===== src/rtl/id_ex_elastic_reg.sv =====
// ID/EX pipeline register with a two-entry elastic buffer (main M, skid S).
// Decode fields are extracted on load and EX/MEM/WB controls are zeroed on bubbles.
module id_ex_elastic_reg #(
  parameter int DATA_W = 64,
  parameter int ADDR_W = 64,
  parameter int REG_W  = 5,
  parameter int CNT_W  = 16
) (
  input  logic              clock,
  input  logic              reset,
  input  logic              flush,
  input  logic              in_valid,
  output logic              in_ready,
  input  logic [DATA_W-1:0] read1,
  input  logic [DATA_W-1:0] read2,
  input  logic [ADDR_W-1:0] sign_extended,
  input  logic [ADDR_W-1:0] pc,
  input  logic [31:0]       instruction,
  input  logic [1:0]        alu_op,
  input  logic              alu_src,
  input  logic              branch,
  input  logic              mem_read,
  input  logic              mem_write,
  input  logic              reg_write,
  input  logic              mem_to_reg,
  output logic              out_valid,
  input  logic              out_ready,
  output logic [DATA_W-1:0] Read1_o,
  output logic [DATA_W-1:0] Read2_o,
  output logic [ADDR_W-1:0] Pc_o,
  output logic [ADDR_W-1:0] Sign_ext_o,
  output logic [10:0]       alu_ctrl_data,
  output logic [REG_W-1:0]  write_reg,
  output logic [REG_W-1:0]  rn_o,
  output logic [REG_W-1:0]  rm_o,
  output logic [1:0]        AluOp_o,
  output logic              ALUSrc_o,
  output logic              Branch_o,
  output logic              MemRead_o,
  output logic              MemWrite_o,
  output logic              RegWrite_o,
  output logic              MemToReg_o,
  output logic [CNT_W-1:0]  bubble_count
);

  typedef struct packed {
    logic [DATA_W-1:0] read1;
    logic [DATA_W-1:0] read2;
    logic [ADDR_W-1:0] sext;
    logic [ADDR_W-1:0] pc;
    logic [10:0]       alu_ctrl;
    logic [REG_W-1:0]  rd;
    logic [REG_W-1:0]  rn;
    logic [REG_W-1:0]  rm;
    logic [7:0]        ctrl;
  } bundle_t;

  localparam logic [CNT_W-1:0] CNT_MAX = {CNT_W{1'b1}};

  bundle_t in_b, m_q, s_q;
  logic    m_valid, s_valid, in_ready_q;
  logic    m_valid_n, s_valid_n;
  logic    ld_m_from_s, ld_m_from_in, ld_s;
  logic    acc, con;
  logic    unused_instr_bits;

  assign unused_instr_bits = ^instruction[15:10];

  // Fields are decoded once here so both M and S store them pre-extracted.
  always_comb begin
    in_b.read1    = read1;
    in_b.read2    = read2;
    in_b.sext     = sign_extended;
    in_b.pc       = pc;
    in_b.alu_ctrl = instruction[31:21];
    in_b.rd       = instruction[0 +: REG_W];
    in_b.rn       = instruction[5 +: REG_W];
    in_b.rm       = instruction[16 +: REG_W];
    in_b.ctrl     = {alu_op, alu_src, branch, mem_read, mem_write, reg_write, mem_to_reg};
  end

  assign acc = in_valid & in_ready_q;
  assign con = m_valid & out_ready;

  always_comb begin
    m_valid_n    = m_valid;
    s_valid_n    = s_valid;
    ld_m_from_s  = 1'b0;
    ld_m_from_in = 1'b0;
    ld_s         = 1'b0;
    if (flush) begin
      m_valid_n = 1'b0;
      s_valid_n = 1'b0;
    end else if (!m_valid || con) begin
      if (s_valid) begin
        // S is older than anything arriving now, so it always moves up first.
        ld_m_from_s = 1'b1;
        m_valid_n   = 1'b1;
        ld_s        = acc;
        s_valid_n   = acc;
      end else begin
        ld_m_from_in = acc;
        m_valid_n    = acc;
      end
    end else if (acc) begin
      ld_s      = 1'b1;
      s_valid_n = 1'b1;
    end
  end

  always_ff @(posedge clock or posedge reset) begin
    if (reset) begin
      m_q          <= '0;
      s_q          <= '0;
      m_valid      <= 1'b0;
      s_valid      <= 1'b0;
      in_ready_q   <= 1'b1;
      bubble_count <= '0;
    end else begin
      m_valid    <= m_valid_n;
      s_valid    <= s_valid_n;
      in_ready_q <= ~s_valid_n;
      if (ld_m_from_s)
        m_q <= s_q;
      else if (ld_m_from_in)
        m_q <= in_b;
      if (ld_s)
        s_q <= in_b;
      if (out_ready && !m_valid && bubble_count != CNT_MAX)
        bubble_count <= bubble_count + 1'b1;
    end
  end

  assign in_ready      = in_ready_q;
  assign out_valid     = m_valid;
  assign Read1_o       = m_q.read1;
  assign Read2_o       = m_q.read2;
  assign Pc_o          = m_q.pc;
  assign Sign_ext_o    = m_q.sext;
  assign alu_ctrl_data = m_q.alu_ctrl;
  assign write_reg     = m_q.rd;
  assign rn_o          = m_q.rn;
  assign rm_o          = m_q.rm;

  assign {AluOp_o, ALUSrc_o, Branch_o, MemRead_o, MemWrite_o, RegWrite_o, MemToReg_o} =
    m_valid ? m_q.ctrl : 8'h00;

endmodule


===== config.mk =====
export PLATFORM = ihp-sg13g2
export DESIGN_NAME = id_ex_elastic_reg
export DESIGN_NICKNAME = d
export VERILOG_FILES = /design/src/rtl/id_ex_elastic_reg.sv
export SDC_FILE = /design/constraint.sdc
export NUM_CORES = 1
export LEC_CHECK = 0
export BUFFER_PORTS_ARGS = -buffer_cell sg13g2_buf_4
export CAP_MARGIN = 10
export CORE_MARGIN = 20
export CORE_UTILIZATION = 55
export CTS_CLUSTER_DIAMETER = 120
export DETAILED_ROUTE_END_ITERATION = 16
export GPL_TIMING_DRIVEN = 0
export PLACE_DENSITY = 0.82
export SYNTH_ARGS = -nofsm -noshare
export SYNTH_HDL_FRONTEND = slang
export SYNTH_SLANG_ARGS = --single-unit

===== constraint.sdc =====
create_clock -name clock -period 12.55 [get_ports clock]
set_input_delay 0.6275 -clock clock [delete_from_list [all_inputs] [get_ports clock]]
set_output_delay 0.6275 -clock clock [all_outputs]
set_load 0.01 [all_outputs]

Word level (Yosys, flattened, before mapping)
Index checks and enable logic that the tools add are counted.
- bits in registers: 599
- word-level logic and storage cells: 52
- add/subtract/negate cells: 1
- equality and inequality tests: 1
- mux-type cells: 19
- bitwise logic cells: 3
- reductions and logical operators: 6
- operators by type and width (cell ; count):
    290-bit two-way mux ; 2
    16-bit by 1-bit adder with 16-bit output (second input constant) ; 1
    1-bit two-way mux ; 16
    16-bit != test (second input constant) ; 1
    8-bit two-way mux ; 1
    2-bit nonzero test ; 2
    1-bit bitwise AND ; 2
    1-bit logical AND ; 2
    1-bit logical NOT ; 1
    1-bit logical OR ; 1
    1-bit inverter ; 1

Longest topological paths before layout
Gate-level depths: netlist (run 1).
- word-level depth: 6
- depth in mapped cells: 8

Worst setup path before layout (run 1)
OpenSTA, ideal clock, no wires.
- kind: input to register
- start point: in flush
- end point: reg m_q, in the netlist Pc_o[0]
- setup time: 0.122 ns
- data arrival time: 1.403 ns
- data required time: 12.428 ns
- slack: 11.025 ns
- stages on the path: 7
- path buffers: 4
- path through: buf_1 > nor3_1 > buf_4 > buf_8 > buf_8 > mux2_1 > mux2_1
- longest elaborated chain between the ends: 2
- elaborated cells between the ends (all ways): 4
- those cells by class: 3 x mux; 1 x reduce/logical
- ends and longest elaborated chain (element ; line ; source):
    start: declaration ; 11 ; input logic flush,
    1-bit two-way mux ; 91 ; if (flush) begin
    290-bit two-way mux or 2-bit nonzero test (tied branches) ; - ;
    end signal: assignment ; 124 ; m_q <= s_q;
    end signal: assignment ; 126 ; m_q <= in_b;
    end: declaration ; 60 ; bundle_t in_b, m_q, s_q;
Parallel ways exist; a longest one is shown, timed or not.
A chain may end at the register's enable or synchronous reset.

==> results of run 1 <==
==> worst max-delay path, delay by kind of cell <==
family,cells,cell delay [ps]
buffers and inverters,7,1320
==> kinds of logic (layout without fill, tap and decap cells) <==
logic type                count (synthesis)  after routing  share of synthesized area [%]
muxes                                   873            873                           31.7
DFF                                     599            599                           58.8
xor gates and xnor gates                  2              2                         0.0582
AOI/OAI and AO/OA                        16             16                          0.298
buffers and inverters                   400           1294                           7.98
and+or+nand+nor                          61             61                           1.15
==> final timing paths <==
path | start | to | slack [ps] | cells past startpoint
max | reset | s_q[172] | 10740 | 7
min | Pc_o[19] | Pc_o[19] | 310 | 1
max reg2reg | out_valid | Read2_o[52] | 10930 | 9
min reg2reg | Pc_o[19] | Pc_o[19] | 310 | 1
max in group clock | out_valid | MemRead_o | 10790 | 4
min in group asynchronous | reset | s_q[3] | 930 | 4
==> metrics by stage <==
step | worst slack, ps | instance area [um^2]
6_report | 10740 | 64500
3_5_place_dp | 10370 | 60100
4_1_cts | 10730 | 64500
2_1_floorplan | 1670 | 49900
5_1_grt | 10640 | 64500
3_3_place_gp | -2020 | 58600
==> area by class of cell <==
class                           instances  area, um^2
Sequential cell                       599       29300
Multi-Input combinational cell        952       16600
Inverter                                5        27.2
Clock buffer                           97        4400
Timing Repair Buffer                  796       10100
Buffer                                395        3950
Clock inverter                          1        5.44
Fill cell                            3420       24300
==> placed cells by master (no fill, tap or decap), drive strengths merged <==
master,n
nand3,6
nand2b,4
a21o,1
nor3,6
nor2b,9
dfrbpq,599
nor4,1
xor2,1
nand3b,2
nor2,12
xnor2,1
o21ai,2
buf,1288
nand2,6
nand4,5
mux2,873
and2,10
a21oi,13
inv,6
==> power groups by stage <==
stage                     sequential (mW)  clock, mW  combinational (mW)
after floorplan                      3.43          0               0.490
after global placement               3.51          0               0.870
after detailed placement             3.37          0               0.907
after CTS                            3.36       1.70               0.915
after global routing                 3.39       1.76               0.969
final                                3.36       1.69               0.909
==> metal layers <==
metal	GRT usage, %	vias to the layer above	part of all wire, %
Metal5	0	-	0.0073
Metal4	0.308	2	1.6
Metal3	19.3	216	44
Metal2	29.6	8522	54
Metal1	-	8864	-
==> run metrics, run 1 <==
antenna cells=0; vias in the first global route=between 15000 and 20000; largest net degree at the start of global routing=17; maxcap violations=0; Placer Congestion=between 0.6 and 0.7; Routed Wire Length=109000 um; hold buffers post-CTS=0; max-fanout violation count=1; sequential area share after synthesis=58.8%; cell taking the most area after synthesis=dfrbpq_1; detailed placer's ending HPWL=87500 um; WP data arrival=1950 ps; die footprint=116000 um^2; status=complete, but fails checks; Leak=2180 nW; Post-Place Cells=2747; Worst setup EP type=async pin; Tmin final=between 1500 and 2000 ps; syn nets=2252; htree depth=4; drt via density=6.19; WL Metal2=about 59000 um; f_max=551 MHz; Design Power=just under 6 mW; Worst Skew=roughly 7.4 ps; DRC errors left=0; main flop type after synthesis=dfrbpq_1; most used cell, CP=buf_1; min-delay worst type=reg2reg; Gate Count Post-Synth=1951; Synth Register Bits=599; CP Cell Sequence=buf_4 > inv_1 > buf_1 > buf_1 > buf_1 > buf_1 > buf_1; Root Driver=buf_16; failing checks=max-fanout violations; Initial DRT Pass Iterations=5; Sw Pwr=1.07 mW; average cell area after synthesis=25.6 um^2; Largest register FFs=290; post-CTS setup buffers=0; Post-synth top cells=mux2_1, dfrbpq_1, buf_1; Seq pwr share=56.4%; Die H=341 um; Clk Latency, worst-skew pair=330 ps; Vias=17600; crit-path max cell delay=290 ps; CTS resizes=0; CTS tree=built; die span in x=341 um; GRT overflow=0; Clock Path Buffers=3; peak supply drop=approximately 0.87 mV; Critical Path Fanout Max=8; WL per Instance=38.5 um; Initial Util=56.3%; Comb power frac=15.2%; Slew Viols, Final=0; Initial DRC Count=816; YS warnings=1; Reg clk slew, reported paths=20 ps; largest cells by area after synthesis=dfrbpq_1, mux2_1, buf_1; Post-Syn Area=49900 um^2; ANT nets after route=0; Synth top area share=a little under 60%; Max transition margin=88.4%; final core utilization=between 70% and 80%; setup repair after global routing missed its margin=false; share of layout cells above drive strength 1=28.5%; internal power=4.89 mW; CTS Buf Count=92; Area Growth Syn to Fin=29.1%; global-route wire length before repair=159000 um; total power divided by cell area=92.5 nW/um^2; Final Hold Fails=0; Yosys cell types=25; Metal4 Wirelength=roughly 1800 um; worst setup path category=in2async; Core Area=88700 um^2; switch share=17.9%; count leader, synth=mux2_1; Final TNS setup=0 ps; io pins=609; GR Util All Layers=12.1%; nets=about 3100; Biggest register=s_q; Well Taps=0; WHS=~310 ps; Clk pwr share=28.4%; clk sinks=599; nature of the critical path startpoint=primary input; antenna violations before repair=0; Worst-Margin Slew=291 ps; Slowest cell on crit path=buf_1; Critical Path RT=12680 ps; num rows=78; fin crit share=14.5%; DR WL Metal3=48600 um; non-filler cells, final=between 2000 and 3000; final setup fails=0; IO buf count=601
Power figures use the tool's default switching activity.
==> run 2: changes to the inputs <==
- ABC_AREA: not set -> 1
- clock period: 12.55 -> 1.7 ns (I/O delays scaled with it)
==> run 2 against run 1 <==
  * The flow still finishes with violations (max-fanout violations)
  * Global-route usage up 4.9 points
  * Synthesized cell count up 65%
  * Worst hold slack worse by 230 ps
==> run metrics, run 2 <==
Core Area=88500 um^2; switch share=21.3%; failing checks=max-fanout violations; global-route wire length before repair=226000 um; FILL cells=2962; worst flop-to-flop path endpoint=bubble_count[14]; Routed Wire Length=roughly 160000 um; most frequent cells in the layout=o21ai_1, buf_4, dfrbpq_1; vias in the first global route=around 28000; drt via density=6.44; Metal4 layer usage reported by global route=~3.3%; GR Util All Layers=16.9%; Worst-Margin Slew=roughly 350 ps; Die H=~340 um; WL per Instance=about 35 um; reg2reg setup slack=20 ps; Initial Util=56.1%; Post-Place Cells=4105; cell taking the most area after synthesis=dfrbpq_1; CTS tree=built; average cell area after synthesis=15.5 um^2; Worst setup EP type=flop; peak supply drop=about 16 mV; Comb power frac=17.0%; Clock Path Buffers=3; die footprint=roughly 120000 um^2; busiest layer in global routing=Metal2; multi-input logic area=13500 um^2; syn nets=3513; total power divided by cell area=643 nW/um^2; nets=between 4000 and 5000; Slew Viols, Final=0; io pins=609; IO buf count=602; non-filler cells, final=4507; Critical Path Fanout Max=4; YS warnings=1; die span in x=340 um; Slowest cell on crit path=dfrbpq_2; CP delay by family, top=simple AND/OR/NAND/NOR gates; WHS Endpoint=out_valid; GR Util Metal2=~42%; Largest register FFs=290; Critical Path RT=1920 ps; Final Hold Fails=0; Root Driver=buf_16; Placer Congestion=0.614; min-delay worst type=in2reg; fin crit share=98.7%; setup ws final=22.0 ps; clk sinks=599; worst setup path category=reg2reg; hold_sp=flush; DRC errors left=0; max-fanout violation count=1; Synth Register Bits=599; R2R cell count=11; CP Cell Sequence=nand2_2 > nor3_2 > nand4_1 > nor3_2 > nand3_1 > buf_2 > nor3_2 > nand3_1 > buf_4 > nor3_2 > nor2b_2; GRT overflow=0; Design Power=roughly 45 mW; Seq pwr share=55.1%; most used cell, CP=nor3_2; main flop type after synthesis=dfrbpq_1; crit-path max cell delay=200 ps; largest cells by area after synthesis=dfrbpq_1, o21ai_1, inv_1; Clk pwr share=between 20% and 30%; hold depth=3; Tmin final=1680 ps; Area Growth Syn to Fin=42.5%; Max transition margin=86.2%; Yosys cell types=24; final setup fails=0; Clk Latency, worst-skew pair=340 ps; count leader, synth=o21ai_1; htree depth=4; status=complete, but fails checks; Worst Skew=16.4 ps; WP data arrival=roughly 1900 ps; Gate Count Post-Synth=between 3000 and 4000; detailed placer's ending HPWL=between 100000 and 150000 um; worst path buffer plus inverter count=2; f_max=596 MHz; maxcap violations=0; largest net degree at the start of global routing=17; Metal3 GRT Util=24.4%; Biggest register=s_q; Well Taps=0; R2R Path Start=bubble_count[0]; internal power=35.8 mW; antenna violations before repair=0; sequential area share after synthesis=about three fifths; CTS Buf Count=92; setup repair after global routing missed its margin=true; dpl ws=-839 ps; commonest non-fill, non-tap cell in the layout=o21ai_1; Post-synth top cells=o21ai_1, dfrbpq_1, inv_1; share of layout cells above drive strength 1=21.2%; Sw Pwr=9.68 mW; nature of the critical path startpoint=flop; Setup crit start=bubble_count[0]; ANT nets after route=0; Synth top area share=59.1%; register area=29300 um^2; Post-Syn Area=49700 um^2; Reg clk slew, reported paths=~30 ps; num rows=78; Vias=29000; Leak=1900 nW; Initial DRC Count=2621; Initial DRT Pass Iterations=5
==> run 2: changes by cell type in the layout (fill, tap and decap cells not counted), moves of 4 or more <==
cell	previous run	this run
o21ai_1	2	991
mux2_1	873	0
inv_1	6	562
dlygate4sd3_1	0	291
nand2_1	5	262
nor2_1	12	154
buf_2	29	166
a21oi_1	13	129
buf_1	481	543
buf_8	50	30
buf_4	631	647
and2_1	10	1
nand4_1	5	1
==> run 2: cell families (layout without fill, tap and decap cells) <==
logic type	after synthesis	after routing	synth area share [%]
compound gates	1122	1122	20.5
xor+xnor	4	4	0.117
buf+inv	1045	2339	13.6
flops	599	599	59.1
other cells	0	1	0
simple gates	442	442	6.64
==> run 2: metal layers <==
| layer | part of all wire [%] | up-vias | routed length (um) |
|---|---|---|---|
| Metal1 | - | 13000 | - |
| Metal2 | 48 | 13900 | 75800 |
| Metal3 | 41 | 2053 | 63900 |
| Metal4 | 11 | 34 | 17600 |
| Metal5 | 0.20 | - | 314 |
==> run 2: worst min-delay path: stages <==
cell,delay [ps]
buf_4,70
inv_1,90
a21o_1,130
==> run 2: timing repair <==
item                                   in CTS  in global routing
pin swaps                                   0                 13
setup endpoints to repair                 559                476
gates resized for setup                   102                147
hold buffers                              291                  0
endpoints found under the hold margin     449                  0
setup buffers                               0                 12
==> run 2: cell type report <==
| class | count | share of cell area [%] |
|---|---|---|
| flip-flops and latches | 599 | 41.5 |
| repair buffers | 1196 | 23.2 |
| multi-input cells | 1568 | 19.1 |
| clock buffers | 97 | 6.22 |
| plain buffers | 483 | 5.60 |
| inverters | 562 | 4.34 |
| clock inverters | 1 | 0.00769 |
| diodes | 1 | 0.00769 |
==> run 2: how the worst max path moves through the flow <==
stage	endpoint	slack (ps)	cells after the start
floorplan	Pc_o[0]	100	1
global placement	Read2_o[53]	-910	2
global route	bubble_count[14]	-60	11
CTS	Sign_ext_o[55]	0.3	14
finish	bubble_count[14]	20	11
detailed placement	Pc_o[9]	-840	16
==> run 2: per-stage QoR <==
stage	instance area, um^2	utilization, %	hold WS, ps	TNS, ps
after floorplan	49700	-	199	0
after global placement	58400	66.0	268	-330420
final	70800	80.0	82.1	0
after CTS	70000	79.1	27.4	0
after detailed placement	60500	68.4	272	-285280
after global routing	70800	80.0	38.5	-259
==> run 2: power by group through the flow <==
| stage | Clock (mW) | Sequential (mW) | Combinational [mW] |
|---|---|---|---|
| final | 12.7 | 25.1 | 7.73 |
| after global routing | 13.1 | 25.2 | 8.32 |
| after CTS | 12.5 | 24.9 | 7.23 |
| after detailed placement | 0 | 25.0 | 6.63 |
| after global placement | 0 | 25.0 | 6.27 |
| after floorplan | 0 | 24.7 | 3.26 |
